<file path="src/rtl/mem_arb_pkg.sv">
// Shared types and constants for the memory port arbiter: FSM states,
// owner encoding and the legal MEM_LATENCY range.
package mem_arb_pkg;

  typedef enum logic [1:0] {
    IDLE  = 2'd0,
    ISSUE = 2'd1,
    WAIT  = 2'd2,
    RESP  = 2'd3
  } state_t;

  typedef enum logic {
    OWN_IC = 1'b0,
    OWN_DC = 1'b1
  } owner_t;

  localparam int MEM_LATENCY_MIN = 1;
  localparam int MEM_LATENCY_MAX = 4;
  // Counter holds MEM_LATENCY-1, so 0..3 fits in two bits.
  localparam int CNT_W = 2;

endpackage

</file>
<file path="src/rtl/arb_pick.sv">
// Winner select between the I-cache and D-cache requesters.
// Fixed D-over-I priority by default; round-robin when ARB_ROUND_ROBIN_EN is defined.
module arb_pick
  import mem_arb_pkg::*;
(
  input  logic   clk,
  input  logic   rst,
  input  logic   ic_req,
  input  logic   dc_req,
  input  logic   grant,
  output logic   any_req,
  output owner_t winner
);

  assign any_req = ic_req | dc_req;

`ifdef ARB_ROUND_ROBIN_EN
  // Remembers who was served last; reset to D so I wins the first tie.
  owner_t last_q;

  always_ff @(posedge clk) begin
    if (rst) begin
      last_q <= OWN_DC;
    end else if (grant) begin
      last_q <= winner;
    end
  end

  always_comb begin
    winner = OWN_IC;
    if (ic_req && dc_req) begin
      winner = (last_q == OWN_DC) ? OWN_IC : OWN_DC;
    end else if (dc_req) begin
      winner = OWN_DC;
    end
  end
`else
  logic unused_pick;
  assign unused_pick = ^{clk, rst, grant};

  always_comb begin
    winner = dc_req ? OWN_DC : OWN_IC;
  end
`endif

endmodule

</file>
<file path="src/rtl/mem_port_arbiter.sv">
// Shares one memory port between I-cache refills and D-cache refills/writebacks.
// Optional macro ARB_ROUND_ROBIN_EN switches tie resolution to round-robin.
//
// Handshake: a requester raises req and holds it (with its fields) until its
// ack pulses for one cycle; rdata is valid in that cycle and held afterwards.
module mem_port_arbiter
  import mem_arb_pkg::*;
#(
  parameter int MEM_LATENCY = 1
) (
  input  logic        clk,
  input  logic        rst,
  input  logic        ic_req,
  input  logic [31:0] ic_addr,
  output logic        ic_ack,
  output logic [31:0] ic_rdata,
  input  logic        dc_req,
  input  logic        dc_wr,
  input  logic [31:0] dc_addr,
  input  logic [31:0] dc_wdata,
  output logic        dc_ack,
  output logic [31:0] dc_rdata,
  output logic        mem_en,
  output logic        mem_we,
  output logic [31:0] mem_addr,
  output logic [31:0] mem_wdata,
  input  logic [31:0] mem_rdata,
  output logic        busy,
  output state_t      state_dbg
);

  state_t             state_q, state_d;
  owner_t             owner_q;
  owner_t             winner;
  logic               any_req;
  logic               grant;
  logic               wr_q;
  logic [31:0]        addr_q;
  logic [31:0]        wdata_q;
  logic [CNT_W-1:0]   cnt_q;
  logic [31:0]        ic_rdata_q;
  logic [31:0]        dc_rdata_q;

  assign grant = (state_q == IDLE) && any_req;

  arb_pick u_pick (
    .clk     (clk),
    .rst     (rst),
    .ic_req  (ic_req),
    .dc_req  (dc_req),
    .grant   (grant),
    .any_req (any_req),
    .winner  (winner)
  );

  always_comb begin
    state_d = state_q;
    unique case (state_q)
      IDLE:    if (any_req) state_d = ISSUE;
      ISSUE:   state_d = wr_q ? RESP : WAIT;
      WAIT:    if (cnt_q == '0) state_d = RESP;
      RESP:    state_d = IDLE;
      default: state_d = IDLE;
    endcase
  end

  always_ff @(posedge clk) begin
    if (rst) begin
      state_q    <= IDLE;
      owner_q    <= OWN_IC;
      wr_q       <= 1'b0;
      addr_q     <= '0;
      wdata_q    <= '0;
      cnt_q      <= '0;
      ic_rdata_q <= '0;
      dc_rdata_q <= '0;
    end else begin
      state_q <= state_d;
      // Fields are captured only at grant so later input changes cannot leak in.
      if (grant) begin
        owner_q <= winner;
        if (winner == OWN_DC) begin
          addr_q  <= dc_addr;
          wr_q    <= dc_wr;
          wdata_q <= dc_wdata;
        end else begin
          addr_q  <= ic_addr;
          wr_q    <= 1'b0;
          wdata_q <= '0;
        end
      end
      if (state_q == ISSUE) begin
        cnt_q <= CNT_W'(MEM_LATENCY - 1);
      end else if (state_q == WAIT && cnt_q != '0) begin
        cnt_q <= cnt_q - 1'b1;
      end
      if (state_q == WAIT && cnt_q == '0) begin
        if (owner_q == OWN_IC) ic_rdata_q <= mem_rdata;
        else                   dc_rdata_q <= mem_rdata;
      end
    end
  end

  // Outputs are forced quiet while rst is high, even before the reset edge lands.
  assign mem_en    = !rst && (state_q == ISSUE);
  assign mem_we    = mem_en && wr_q;
  assign mem_addr  = rst ? '0 : addr_q;
  assign mem_wdata = rst ? '0 : wdata_q;
  assign busy      = !rst && (state_q != IDLE);
  assign ic_ack    = !rst && (state_q == RESP) && (owner_q == OWN_IC);
  assign dc_ack    = !rst && (state_q == RESP) && (owner_q == OWN_DC);
  assign ic_rdata  = ic_rdata_q;
  assign dc_rdata  = dc_rdata_q;
  assign state_dbg = state_q;

endmodule

</file>
<file path="config.mk">
export PLATFORM = ihp-sg13g2
export DESIGN_NAME = mem_port_arbiter
export DESIGN_NICKNAME = d
export VERILOG_FILES = /design/src/rtl/mem_arb_pkg.sv /design/src/rtl/arb_pick.sv /design/src/rtl/mem_port_arbiter.sv
export SDC_FILE = /design/constraint.sdc
export NUM_CORES = 1
export LEC_CHECK = 0
export BUFFER_PORTS_ARGS = -buffer_cell sg13g2_buf_4
export CAP_MARGIN = 20
export CORE_UTILIZATION = 28
export CTS_CLUSTER_DIAMETER = 200
export DETAILED_ROUTE_END_ITERATION = 8
export PLACE_DENSITY = 0.48
export SLEW_MARGIN = 20
export SYNTH_ARGS = -nofsm -noshare
export SYNTH_HDL_FRONTEND = slang
export SYNTH_SLANG_ARGS = --single-unit
</file>
<file path="constraint.sdc">
create_clock -name clk -period 3.4 [get_ports clk]
set_clock_uncertainty 0.05 [all_clocks]
set_input_delay 0.85 -clock clk [delete_from_list [all_inputs] [get_ports clk]]
set_output_delay 0.85 -clock clk [all_outputs]
set_load 0.005 [all_outputs]
</file>
<file path="ihp-sg13g2_excerpts/config.mk">
# Excerpt of ihp-sg13g2/config.mk
# The design's config.mk overrides what is set with ?=.
export DONT_USE_CELLS += \
sg13g2_lgcp_1 \
sg13g2_sighold \
sg13g2_slgcp_1 \
sg13g2_dfrbp_2
export CORE_MARGIN ?= 17.5
export PLACE_DENSITY ?= 0.65
export MIN_ROUTING_LAYER    ?= Metal2
export MAX_ROUTING_LAYER    ?= Metal5
</file>
<file path="ihp-sg13g2_excerpts/tech.lef">
# Excerpt of ihp-sg13g2/lef/sg13g2_tech.lef
LAYER Metal1
  TYPE ROUTING ;
  DIRECTION HORIZONTAL ;
  PITCH 0.42 ;
  WIDTH 0.16 ;
END Metal1
LAYER Metal2
  TYPE ROUTING ;
  DIRECTION VERTICAL ;
  PITCH 0.48 ;
  WIDTH 0.20 ;
END Metal2
LAYER Metal3
  TYPE ROUTING ;
  DIRECTION HORIZONTAL ;
  PITCH 0.42 ;
  WIDTH 0.20 ;
END Metal3
LAYER Metal4
  TYPE ROUTING ;
  DIRECTION VERTICAL ;
  PITCH 0.48 ;
  WIDTH 0.20 ;
END Metal4
LAYER Metal5
  TYPE ROUTING ;
  DIRECTION HORIZONTAL ;
  PITCH 0.42 ;
  WIDTH 0.20 ;
END Metal5
# Excerpt of ihp-sg13g2/lef/sg13g2_stdcell.lef
SITE CoreSite
  CLASS CORE ;
  SIZE 0.48 BY 3.78 ;
END CoreSite
</file>
<file path="ihp-sg13g2_excerpts/setRC.tcl">
# Excerpt of ihp-sg13g2/setRC.tcl
# Resistance in kohm and capacitance in pF, per um of wire. Final timing uses extracted values instead.
set_layer_rc -layer Metal2 -resistance 2.53519E-03 -capacitance 1.69121E-04
set_layer_rc -layer Metal3 -resistance 1.54329E-03 -capacitance 1.82832E-04
set_layer_rc -layer Metal4 -resistance 6.31424E-04 -capacitance 1.66454E-04
set_layer_rc -layer Metal5 -resistance 6.84051E-04 -capacitance 8.57431E-05
set_wire_rc -signal -resistance 2.07259E-03 -capacitance 1.73072E-04
set_wire_rc -clock -resistance 2.48603E-03 -capacitance 1.44812E-04
</file>
<file path="ihp-sg13g2_excerpts/cells.lib">
/* Parts of the Liberty data used for synthesis and timing (excerpt, values as in the source). It
   holds, for a selection of cell families, the type with the most total area after synthesis (run
   1). Some cells of the worst setup path after synthesis (run 1) are included. Delay tables are
   given for some arcs of that path, cut to the rows and columns near its slews and loads. Other
   cells, attributes and tables are omitted. */
/* ihp-sg13g2/lib/sg13g2_stdcell_typ_1p20V_25C.lib */
library (sg13g2_stdcell_typ_1p20V_25C) {
  delay_model : table_lookup;
  capacitive_load_unit (1,pf);
  leakage_power_unit : "1pW";
  time_unit : "1ns";
  voltage_unit : "1V";
  nom_temperature : 25;
  nom_voltage : 1.2;
  operating_conditions (sg13g2_stdcell_typ_1p20V_25C) {
    process : 1;
    temperature : 25;
    voltage : 1.2;
  }
  lu_table_template (TIMING_DELAY_7x7ds1) {
    variable_1 : input_net_transition;
    variable_2 : total_output_net_capacitance;
  }
  cell (sg13g2_a21oi_1) {
    area : 9.072;
    cell_leakage_power : 114.477;
    pin (Y) {
      direction : "output";
      function : "!((A1*A2)+B1)";
    }
    pin (A1) {
      direction : "input";
      capacitance : 0.00301392;
      rise_capacitance : 0.00298592;
      fall_capacitance : 0.00304192;
    }
    pin (A2) {
      direction : "input";
      capacitance : 0.00304949;
      rise_capacitance : 0.00309582;
      fall_capacitance : 0.00300316;
    }
    pin (B1) {
      direction : "input";
      capacitance : 0.00287829;
      rise_capacitance : 0.0029488;
      fall_capacitance : 0.00280779;
    }
  }
  cell (sg13g2_buf_1) {
    area : 7.2576;
    pin (X) {
      direction : "output";
      function : "A";
      timing () {
        related_pin : "A";
        timing_sense : positive_unate;
        timing_type : combinational;
        cell_rise (TIMING_DELAY_7x7ds1) {
          index_1 ("0.0186, 0.0966, 0.174");
          index_2 ("0.001, 0.0234, 0.039, 0.0648");
          values ( \
            "0.0497009, 0.115315, 0.158891, 0.230819", \
            "0.0829743, 0.149228, 0.192875, 0.26469", \
            "0.103788, 0.170779, 0.214343, 0.286279" \
          );
        }
      }
    }
    pin (A) {
      direction : "input";
      capacitance : 0.00226339;
      rise_capacitance : 0.00229273;
      fall_capacitance : 0.00223405;
    }
  }
  cell (sg13g2_buf_2) {
    area : 9.072;
    pin (X) {
      direction : "output";
      function : "A";
      timing () {
        related_pin : "A";
        timing_sense : positive_unate;
        timing_type : combinational;
        cell_rise (TIMING_DELAY_7x7ds1) {
          index_1 ("0.0186, 0.0966");
          index_2 ("0.001, 0.0468, 0.078");
          values ( \
            "0.0560683, 0.126202, 0.169967", \
            "0.0935084, 0.164723, 0.20844" \
          );
        }
      }
    }
    pin (A) {
      direction : "input";
      capacitance : 0.00261926;
      rise_capacitance : 0.002663;
      fall_capacitance : 0.00257552;
    }
  }
  cell (sg13g2_dfrbpq_1) {
    area : 48.9888;
    cell_leakage_power : 510.516;
    pin (Q) {
      direction : "output";
      function : "IQ";
    }
    pin (CLK) {
      direction : "input";
      capacitance : 0.00276968;
      rise_capacitance : 0.00296935;
      fall_capacitance : 0.00253673;
    }
    pin (D) {
      direction : "input";
      capacitance : 0.00141962;
      rise_capacitance : 0.00140953;
      fall_capacitance : 0.00142972;
    }
    pin (RESET_B) {
      direction : "input";
      capacitance : 0.00508666;
      rise_capacitance : 0.00509659;
      fall_capacitance : 0.00507838;
    }
    ff (IQ,IQN) {
      clear : "RESET_B'";
      clocked_on : "CLK";
      next_state : "D";
    }
  }
  cell (sg13g2_mux2_1) {
    area : 18.144;
    cell_leakage_power : 246.339;
    pin (X) {
      direction : "output";
      function : "(!S*A0)+(S*A1)";
    }
    pin (A0) {
      direction : "input";
      capacitance : 0.00278055;
      rise_capacitance : 0.00282301;
      fall_capacitance : 0.00273808;
    }
    pin (A1) {
      direction : "input";
      capacitance : 0.00288461;
      rise_capacitance : 0.0029269;
      fall_capacitance : 0.00284232;
    }
    pin (S) {
      direction : "input";
      capacitance : 0.00505031;
      rise_capacitance : 0.00509659;
      fall_capacitance : 0.00500403;
    }
  }
  cell (sg13g2_nor2b_1) {
    area : 9.072;
    cell_leakage_power : 130.258;
    pin (Y) {
      direction : "output";
      function : "!(A+!B_N)";
      timing () {
        related_pin : "A";
        timing_sense : negative_unate;
        timing_type : combinational;
        cell_fall (TIMING_DELAY_7x7ds1) {
          index_1 ("0.0186, 0.0966, 0.174");
          index_2 ("0.001, 0.0234, 0.039");
          values ( \
            "0.0218649, 0.0737125, 0.108211", \
            "0.0430792, 0.119788, 0.157283", \
            "0.0544813, 0.15415, 0.198173" \
          );
        }
      }
    }
    pin (A) {
      direction : "input";
      capacitance : 0.00292348;
      rise_capacitance : 0.00299738;
      fall_capacitance : 0.00284958;
    }
    pin (B_N) {
      direction : "input";
      capacitance : 0.00226593;
      rise_capacitance : 0.00229613;
      fall_capacitance : 0.00223574;
    }
  }
}
</file>
# Use of the excerpt's cells after synthesis (run 1)
[synth_cell_usage]
columns = ["lib_cell", "n", "total_area_um2"]
rows = [
  ["dfrbpq_1", 134, 6564.5],
  ["mux2_1", 94, 1705.5],
  ["nor2b_1", 129, 1170.3],
  ["a21oi_1", 69, 626.0],
  ["buf_1", 37, 268.5],
  ["buf_2", 16, 145.2],
  ["other types (24)", 204, 2024.9],
  ["total", 683, 12504.8],
]

# Slew, load and delay along the worst setup path after synthesis (run 1)
# Ideal clock, no wire load.
[synth_path_start]
kind = "input to output"
input_arrival_ns = 0.8500
[synth_arcs]
columns = ["lib_cell", "pins", "edge_in_out", "in_slew_ns", "load_pF", "arc_delay_ns"]
rows = [
  ["buf_1", "A to X", "rise to rise", 0.0000, 0.0107, 0.0701],
  ["buf_2", "A to X", "rise to rise", 0.0528, 0.0294, 0.1163],
  ["buf_1", "A to X", "rise to rise", 0.0710, 0.0278, 0.1505],
  ["buf_1", "A to X", "rise to rise", 0.1217, 0.0300, 0.1746],
  ["nor2b_1", "A to Y", "rise to fall", 0.1306, 0.0050, 0.0636],
]
[synth_capture]
arrival_time_ns = 1.4252
required_ns = 2.5000
slack_ns = 1.0748

==> impl_metrics.py, run 1 <==
metrics = {
    "worst_setup_path": {
        "critical_path_arrival_ns": 1.58,
        "path_buf_inv": 5,
        "required_ns": 2.50,
        "crit_path_start": "rst",
        "slowest_delay_ns": 0.21,
        "reg2reg_depth": 7,
        "critPathCaptureType": "output pin",
        "start_kind": "input port",
        "ff2ff_setup_slack_ns": 1.40,
        "path_class": "in -> out",
        "crit_chain": "buf_4, buf_1, buf_1, nand2b_1, inv_1, buf_4",
        "path_max_fanout": 8,
        "r2r-end": "ic_rdata[13]$_SDFFE_PP0P_",
        "crit_cells": 6,
        "timing.rr.start": "state_dbg[1]$_SDFFE_PP0P_",
        "crit_family": "buffers and inverters",
        "endpoint": "mem_wdata[5]",
        "crit_path_top_delay_cell": "buf_1",
    },
    "cells_and_area": {
        "area_delta_synth_final_pct": 51.03,
        "multi_input_area_um2": 5111,
        "drive_above_1_share_pct": 28.13,
        "regArea_um2": 6565,
        "nets": 1288,
        "antennaDiodeCount": 0,
        "finish.instance_area_um2": 18890,
        "fin_cells": 1159,
        "n_fill_cell": 2712,
        "layout_common_cells": "buf_4 (267), dfrbpq_1 (134), tiehi (134), nor2b_1 (129), mux2_1 (94)",
        "final_common_cell": "buf_4",
    },
    "clock_tree": {
        "cts_buffers": 49,
        "clk_path_buf_depth": 3,
        "cts-root-buf": "buf_8",
        "hold_buffers": 0,
        "clock_latency_ns": 0.37,
        "htreeDepth": 5,
        "clkSinkCount": 134,
        "cts.reportedPaths.clkPinSlew_ns": 0.03,
        "cts_tree": "built",
        "cts_resized": 0,
        "cts_post_setup_buffers_inserted": 0,
    },
    "yosys": {
        "ys_seq_area_share_pct": 52.50,
        "syn_inst": 683,
        "yosysTopAreaCell": "dfrbpq_1",
        "yosys_warnings": 1,
        "ys_top_cells_by_area": "dfrbpq_1 (52%), mux2_1 (14%), nor2b_1 (9.4%)",
        "syn_area_per_cell_um2": 18.31,
        "synth-seq-cells": 134,
        "ys_types": 30,
        "post-synth-top-area-fraction_pct": 52.50,
        "syn_area_um2": 12500,
    },
    "placed_design": {
        "numPortBuffers": 267,
        "dpl.cell_count": 1104,
        "placedInstanceArea_um2": 17350,
        "place_ws_ns": 0.9075,
        "dp_hpwl_um": 25600,
        "gp_congestion": 0.5687,
    },
    "floorplan": {
        "nWellTaps": 0,
        "die_h_um": 246.3,
        "start_util_pct": 28.54,
        "die_x_um": 246.3,
        "num_io_pins": 268,
        "core_um2": 43810,
        "core.rowCount": 55,
        "die_area_um2": 60680,
    },
    "detailed_routing": {
        "wirelength_um": 31720,
        "metal4_length_um": 15,
        "remaining_drc_errors": 0,
        "vias": 5728,
        "viasPerCell": 4.942,
        "drt-metal2-wl_um": 15450,
        "drtIter0Drc": 158,
        "wl_metal3_um": 16250,
        "ant_nets": 0,
        "wl_per_cell_um": 27.36,
        "drt_first_pass_iters": 4,
    },
    "sta": {
        "slew_violations": 0,
        "setup_viol": 0,
        "worst_slew_pin_slew_ns": 0.6012,
        "fmax_mhz": 403.8,
        "drv_fanout": 1,
        "relSlewSlack_pct": 76.02,
        "setup_ws_ns": 0.9235,
        "min_period_over_period_pct": 72.84,
        "fin_setup_tns_ns": 0,
        "rsz0062_at_grt": "false",
        "layout_min_cycle_time_ns": 2.476,
        "hold_viol": 0,
    },
    "global_routing": {
        "grtUsageTotal_pct": 6.957,
        "grt_pass1_wl_um": 47750,
        "grt_max_degree": 17,
        "grt_pass1_vias": 6582,
        "grt_antenna_before_repair": 0,
        "overflow": 0,
    },
    "power": {
        "clkPwrFrac_pct": 35.2,
        "pwr-share-seq_pct": 45.6,
        "p_per_area_nw_per_um2": 299.3,
        "p_int_uw": 4491,
        "p_leak_uw": 1.692,
        "p_switching_uw": 1160,
        "combPwrFrac_pct": 19.2,
        "swShare_pct": 20.52,
        "vdd_drop_max_mv": 5.253,
    },
    "run_status": {
        "outcome": "finished with violations",
        "failed_checks": "max-fanout violations",
    },
    "flow_run": {
        "max-cap-violations": 0,
    },
    "hold_path": {
        "holdCritPathClass": "reg -> reg",
    },
}
## per-stage QoR
| step | utilization, % | total power [µW] | hold WS [ns] |
|---|---|---|---|
| finish | 43.11 | 5652 | 0.2379 |
| global route | 43.11 | 5913 | 0.2477 |
| CTS | 43.11 | 5720 | 0.2411 |
| detailed placement | 39.60 | 3696 | 0.2324 |
| global placement | 39.60 | 3702 | 0.2304 |
| floorplan | - | 3235 | 0.2180 |
## tightest hold or removal path: stages (launching register included)
cell and delay, ns:
dfrbpq_1 0.17, a21oi_1 0.04, nor3_1 0.04
## worst min-delay path by stage
stage	from	endpoint	slack, ns	cells past startpoint
5_1_grt	addr_q[28]$_SDFFE_PP0P_	addr_q[28]$_SDFFE_PP0P_	0.25	2
6_report	addr_q[28]$_SDFFE_PP0P_	addr_q[28]$_SDFFE_PP0P_	0.24	2
2_1_floorplan	addr_q[0]$_SDFFE_PP0P_	addr_q[0]$_SDFFE_PP0P_	0.22	2
3_5_place_dp	addr_q[15]$_SDFFE_PP0P_	addr_q[15]$_SDFFE_PP0P_	0.23	2
4_1_cts	addr_q[28]$_SDFFE_PP0P_	addr_q[28]$_SDFFE_PP0P_	0.24	2
3_3_place_gp	addr_q[28]$_SDFFE_PP0P_	addr_q[28]$_SDFFE_PP0P_	0.23	2
## registers in the layout, summed over array words and instances (netlist names)
register / count
wr_q: 1
wdata_q: 32
state_dbg: 2
addr_q: 32
ic_rdata: 32
dc_rdata: 32
cnt_q: 2
owner_q: 1
## kinds of logic after synthesis
| family | after synthesis | share of synthesized area [%] |
|---|---|---|
| AO/OA/AOI/OAI | 104 | 8.517 |
| XOR/XNOR | 1 | 0.1161 |
| buffers and inverters | 97 | 6.573 |
| flip-flops | 134 | 52.50 |
| multiplexers | 96 | 13.96 |
| other | 1 | 0.05804 |
| AND/OR/NAND/NOR | 250 | 18.28 |
## metal layers
metal	vias to the layer above	track usage (%)	share of wire [%]
Metal1	3210	-	-
Metal3	6	12.74	51
Metal2	2512	15.27	49
Metal4	0	0	0.047
Metal5	-	0	0
## synthesized netlist by cell type, drive strengths merged
master,number
o21ai,2
a21oi,69
xnor2,1
nand3,3
or2,3
or3,1
nand2,3
nor3,66
and3,1
inv,35
nand4,1
mux2,96
tiehi,1
nor2,6
nand2b,34
nor2b,129
a21o,32
nor4,1
a221oi,1
dfrbpq,134
and2,2
buf,62
## power by group through the flow
stage	clock network [µW]	registers [µW]	logic, µW
finish	1990	2580	1080
global route	2120	2600	1200
CTS	2040	2580	1100
detailed placement	0	2600	1100
global placement	0	2600	1100
floorplan	0	2570	667
## cell type report
| type | count | share of cell area, % |
|---|---|---|
| clock buffer | 49 | 7.964 |
| clock inverter | 6 | 0.1729 |
| inverter | 35 | 1.162 |
| multi-input combinational | 451 | 27.06 |
| sequential | 134 | 34.76 |
| tie | 134 | 5.149 |
| timing repair buffer | 350 | 23.73 |
(Power assumes the default switching activity.)
==> run 2: changes to the inputs <==
--- a/config.mk
+++ b/config.mk
@@ -5,6 +5,7 @@
 export SDC_FILE = /design/constraint.sdc
 export NUM_CORES = 1
 export LEC_CHECK = 0
+export ABC_AREA = 1
 export BUFFER_PORTS_ARGS = -buffer_cell sg13g2_buf_4
 export CAP_MARGIN = 20
 export CORE_UTILIZATION = 28
==> constraint.sdc (replaced) <==
create_clock -name clk -period 2.4 [get_ports clk]
set_clock_uncertainty 0.05 [all_clocks]
set_input_delay 0.6 -clock clk [delete_from_list [all_inputs] [get_ports clk]]
set_output_delay 0.6 -clock clk [all_outputs]
set_load 0.005 [all_outputs]
==> run 2 against run 1 <==
Net effect:
- the run still ends with max-fanout violations unresolved
- wire length rose by 12%
- setup slack got worse by 0.45 ns
- hold slack improved by 0.015 ns
- sequential share of layout area fell by 1.2 points
- synthesized area rose by 6.6%
- design area rose by 3.4%
- largest power group unchanged
- highest routed layer is now Metal5
==> impl_metrics.py, run 2 <==
metrics = {
    "worst_setup_path": {
        "path_class": "in -> out",
        "critPathCaptureType": "output pin",
        "path_buf_inv": 3,
        "slowest_delay_ns": 0.24,
        "start_kind": "input port",
        "required_ns": 1.75,
        "crit_chain": "buf_4, buf_1, nor3_1, and2_1, buf_4",
        "path_max_fanout": 8,
        "crit_family": "simple AND/OR/NAND/NOR gates",
        "crit_path_top_delay_cell": "nor3_1",
        "cpMostUsedCell": "buf_4",
        "critical_path_arrival_ns": 1.27,
    },
    "cells_and_area": {
        "finish.instance_area_um2": 19540,
        "area_delta_synth_final_pct": 46.59,
        "nets": 1506,
        "utilization_pct": 41.70,
        "final_common_cell": "buf_4",
        "layout_common_cells": "buf_4 (268), nand2_1 (167), dfrbpq_1 (134), tiehi (134), nor2b_1 (128)",
        "drive_above_1_share_pct": 25.85,
        "antennaDiodeCount": 0,
        "n_fill_cell": 2970,
    },
    "run_status": {
        "failed_checks": "max-fanout violations",
        "outcome": "finished with violations",
    },
    "clock_tree": {
        "cts_post_setup_buffers_inserted": 0,
        "cts_resized": 0,
        "cts.reportedPaths.clkPinSlew_ns": 0.02,
        "cts_tree": "built",
        "htreeDepth": 5,
        "cts_buffers": 49,
        "hold_buffers": 0,
        "clkSinkCount": 134,
        "cts-root-buf": "buf_8",
        "clock_latency_ns": 0.37,
        "clk_path_buf_depth": 3,
    },
    "sta": {
        "fin_setup_tns_ns": 0,
        "relSlewSlack_pct": 87.04,
        "slew_violations": 0,
        "drv_fanout": 1,
        "worst_slew_pin_slew_ns": 0.3249,
        "fmax_mhz": 520.0,
        "layout_min_cycle_time_ns": 1.923,
        "min_period_over_period_pct": 80.12,
        "hold_viol": 0,
        "rsz0062_at_grt": "false",
        "setup_viol": 0,
    },
    "floorplan": {
        "start_util_pct": 28.45,
        "die_area_um2": 64090,
        "num_io_pins": 268,
        "die_h_um": 253.2,
        "core.rowCount": 57,
        "die_x_um": 253.2,
        "nWellTaps": 0,
        "core_um2": 46850,
    },
    "yosys": {
        "ys_top_cells_by_area": "dfrbpq_1 (49%), nand2_1 (9.1%), nor2b_1 (8.7%)",
        "yosysTopAreaCell": "dfrbpq_1",
        "ys_seq_area_share_pct": 49.26,
        "post-synth-top-area-fraction_pct": 49.26,
        "synth-seq-cells": 134,
        "synth_ff_type": "dfrbpq_1",
        "syn_inst": 886,
        "syn_area_um2": 13330,
        "ys_types": 23,
        "syn_area_per_cell_um2": 15.04,
        "yosys.cell_count.top_type": "nand2_1",
        "synth_common_cells": "nand2_1 (167), dfrbpq_1 (134), nor2b_1 (128)",
        "yosys_warnings": 1,
    },
    "hold_path": {
        "holdCritPathClass": "reg -> reg",
    },
    "detailed_routing": {
        "ant_nets": 0,
        "wirelength_um": 35480,
        "vias": 6795,
        "wl_per_cell_um": 25.76,
        "drt_first_pass_iters": 4,
        "viasPerCell": 4.935,
        "remaining_drc_errors": 0,
        "drtIter0Drc": 308,
    },
    "global_routing": {
        "grt_antenna_before_repair": 0,
        "grt_pass1_wl_um": 53880,
        "grtUsageTotal_pct": 7.436,
        "grt_max_degree": 17,
        "overflow": 0,
        "grt_pass1_vias": 7449,
    },
    "placed_design": {
        "gp_congestion": 0.5680,
        "numPortBuffers": 267,
        "placedInstanceArea_um2": 18000,
        "dp_hpwl_um": 29210,
    },
    "power": {
        "vdd_drop_max_mv": 5.585,
        "p_per_area_nw_per_um2": 357.0,
        "p_leak_uw": 1.838,
    },
    "flow_run": {
        "max-cap-violations": 0,
    },
}
-- run 2: per-stage QoR --
step	total power [µW]	hold slack (ns)	instances	worst slack (ns)
after floorplan	3821	0.2246	1019	0.6672
final	6973	0.2526	1377	0.4771
after global routing	7261	0.2718	1377	0.4124
after CTS	7042	0.2529	1377	0.4506
after global placement	4182	0.2368	1321	0.4525
after detailed placement	4180	0.2470	1322	0.4520
-- run 2: layer usage --
metal   part of all wire, %  global-route usage, %  routed length, µm  up-vias
Metal5                0.039                      0                 14        -
Metal1                    -                      -                  -     3764
Metal4                 0.86                      0                304        8
Metal3                   46                  12.33              16330       44
Metal2                   53                  17.96              18830     2979
-- run 2: report_power, final --
part	total, µW	switching, µW	internal [µW]
combinational	832	387	445
sequential	3310	61.6	3250
clock	2830	848	1980
-- run 2: cell families (layout without fill, tap and decap cells) --
| kind of cell | Yosys count | in the layout | synth area share, % |
|---|---|---|---|
| other | 1 | 134 | 0.05446 |
| AND/OR/NAND/NOR | 536 | 536 | 35.48 |
| AO/OA/AOI/OAI | 71 | 71 | 4.833 |
| flip-flops | 134 | 134 | 49.26 |
| buffers and inverters | 144 | 502 | 10.37 |
-- run 2: worst min-delay path: stages (launching register included) --
cell      delay, ns
dfrbpq_1       0.19
inv_1          0.04
nor3_1         0.04
-- run 2: cell type report --
cell class	count	area [µm²]	share of cell area (%)
Sequential cell	134	6565	33.60
Multi-Input combinational cell	607	5372	27.50
Timing Repair Buffer	377	4690	24.01
Clock buffer	49	1504	7.699
Tie cell	134	972.5	4.978
Inverter	70	399.2	2.043
Clock inverter	6	32.66	0.1672
-- run 2: final timing paths --
kind	startpoint	to	slack [ns]	cells past startpoint
setup reg to reg	state_dbg[1]$_SDFFE_PP0P_	dc_rdata[12]$_SDFFE_PP0P_	0.79	9
hold / removal	cnt_q[1]$_SDFFE_PP0P_	cnt_q[1]$_SDFFE_PP0P_	0.25	2
setup / recovery	rst	mem_we	0.48	5
hold reg to reg	cnt_q[1]$_SDFFE_PP0P_	cnt_q[1]$_SDFFE_PP0P_	0.25	2
==> run 3: changes to the inputs <==
==> constraint.sdc (replaced) <==
create_clock -name clk -period 1.8 [get_ports clk]
set_clock_uncertainty 0.05 [all_clocks]
set_input_delay 0.45 -clock clk [delete_from_list [all_inputs] [get_ports clk]]
set_output_delay 0.45 -clock clk [all_outputs]
set_load 0.005 [all_outputs]
==> run 3 against run 2 <==
Net effect:
- the run still ends with max-fanout violations unresolved
- first-iteration DRC count rose by 4.9%
- via count fell by 0.77%
- sequential share of layout area barely moved
- die area did not move
- hold slack got worse by 0.050 ns
- core utilization barely moved
- largest cell class unchanged
==> impl_metrics.py, run 3 (same netlist as run 2, synthesis figures left out) <==
metrics = {
    "floorplan": {
        "core_um2": 46850,
        "num_io_pins": 268,
        "die_x_um": 253.2,
        "die_area_um2": 64090,
        "die_h_um": 253.2,
        "core.rowCount": 57,
        "nWellTaps": 0,
        "start_util_pct": 28.45,
    },
    "sta": {
        "drv_fanout": 1,
        "setup_ws_ns": 0.1599,
        "rsz0062_at_grt": "false",
        "hold_viol": 0,
        "fmax_mhz": 609.7,
        "fin_setup_tns_ns": 0,
        "setup_viol": 0,
        "layout_min_cycle_time_ns": 1.640,
        "worst_slew_pin_slew_ns": 0.2354,
        "relSlewSlack_pct": 90.61,
        "slew_violations": 0,
        "min_period_over_period_pct": 91.12,
    },
    "placed_design": {
        "placedInstanceArea_um2": 18020,
        "place_ws_ns": 0.2096,
        "dp_hpwl_um": 28920,
        "numPortBuffers": 267,
        "gp_congestion": 0.5737,
    },
    "detailed_routing": {
        "remaining_drc_errors": 0,
        "drtIter0Drc": 323,
        "viasPerCell": 4.911,
        "vias": 6743,
        "wl_per_cell_um": 25.37,
        "drt_first_pass_iters": 4,
        "ant_nets": 0,
        "wirelength_um": 34840,
    },
    "worst_setup_path": {
        "required_ns": 1.30,
        "critPathCaptureType": "output pin",
        "path_class": "reg -> out",
        "start_kind": "flop",
        "path_max_fanout": 8,
        "critical_path_arrival_ns": 1.14,
    },
    "cells_and_area": {
        "nets": 1502,
        "antennaDiodeCount": 0,
        "final_common_cell": "buf_4",
        "finish.instance_area_um2": 19560,
        "area_delta_synth_final_pct": 46.75,
        "drive_above_1_share_pct": 26.44,
        "layout_common_cells": "buf_4 (269), nand2_1 (167), dfrbpq_1 (134), tiehi (134), nor2b_1 (128)",
    },
    "global_routing": {
        "grt_pass1_vias": 7359,
        "grt_pass1_wl_um": 53040,
        "grt_use_metal3_pct": 12.50,
        "grt_antenna_before_repair": 0,
        "gr-max-usage-layer": "Metal2",
        "overflow": 0,
        "grtUsageTotal_pct": 7.337,
        "grt_use_metal4_pct": 0,
        "use_metal2_pct": 17.29,
        "grt_max_degree": 17,
    },
    "power": {
        "pwr-share-seq_pct": 47.4,
        "swShare_pct": 18.54,
        "p_leak_uw": 1.840,
        "vdd_drop_max_mv": 9.838,
        "clkPwrFrac_pct": 40.5,
        "p_switching_uw": 1725,
        "p_int_uw": 7576,
        "combPwrFrac_pct": 12.1,
        "p_per_area_nw_per_um2": 475.7,
        "p_total_uw": 9303,
    },
    "clock_tree": {
        "htreeDepth": 5,
        "hold_buffers": 0,
        "cts_post_setup_buffers_inserted": 0,
        "clkSinkCount": 134,
        "clock_latency_ns": 0.37,
        "cts-root-buf": "buf_8",
        "cts_buffers": 49,
        "cts_tree": "built",
        "cts.reportedPaths.clkPinSlew_ns": 0.03,
        "clk_path_buf_depth": 3,
    },
    "flow_run": {
        "max-cap-violations": 0,
    },
    "run_status": {
        "outcome": "finished with violations",
        "failed_checks": "max-fanout violations",
    },
    "hold_path": {
        "holdCritPathClass": "in -> reg",
    },
}
[run 3: cell count changes in the layout (fill, tap and decap cells not counted), sizes merged]
cell	change
buf	-4
[run 3: final cells by class]
cell class	instances	area, µm²
tie	134	972.5
clock inverter	6	32.66
inverter	70	402.8
fill	2951	27290
sequential	134	6565
timing repair buffer	373	4708
clock buffer	49	1504
multi-input combinational	607	5372
[run 3: through the flow]
step	cells	hold slack, ns	utilization (%)
after floorplan	1019	0.2246	-
after global placement	1318	0.2374	38.46
after detailed placement	1318	0.2457	38.46
after CTS	1373	0.1754	41.74
after global routing	1373	0.1645	41.75
final	1373	0.2031	41.75
[run 3: metal layers]
| metal | wire (µm) | vias up |
|---|---|---|
| Metal5 | 0 | - |
| Metal2 | 18220 | 2940 |
| Metal4 | 236 | 0 |
| Metal3 | 16390 | 47 |
| Metal1 | - | 3756 |
[run 3: path summary, 6_finish.rpt]
kind                                                start  cells past startpoint                         to  slack [ns]
worst min register to register      cnt_q[1]$_SDFFE_PP0P_                      2      cnt_q[1]$_SDFFE_PP0P_        0.25
worst max-delay path                 owner_q$_SDFFE_PP0P_                      4                     dc_ack        0.16
worst max register to register  state_dbg[1]$_SDFFE_PP0P_                      8  ic_rdata[29]$_SDFFE_PP0P_        0.35
worst min-delay path                          dc_wdata[6]                      3    wdata_q[6]$_SDFFE_PP0P_        0.20
[run 3: power groups by stage]
stage          clock [µW]  combinational (µW)  sequential (µW)
2_1_floorplan           0                 685             4410
3_3_place_gp            0                1140             4440
3_5_place_dp            0                1140             4440
4_1_cts              3820                1140             4410
5_1_grt              3990                1260             4430
6_report             3770                1120             4410
[run 3: critical path, cell delays in order, from the launching register on]
cell      delay (ns)
dfrbpq_1        0.27
inv_4           0.09
buf_2           0.14
nor3_1          0.14
buf_4           0.13
[run 3: repair_timing]
action                     in CTS  in global routing
setup endpoints to repair       0                  1
hold endpoints to repair        0                  0
resized for setup               0                  1
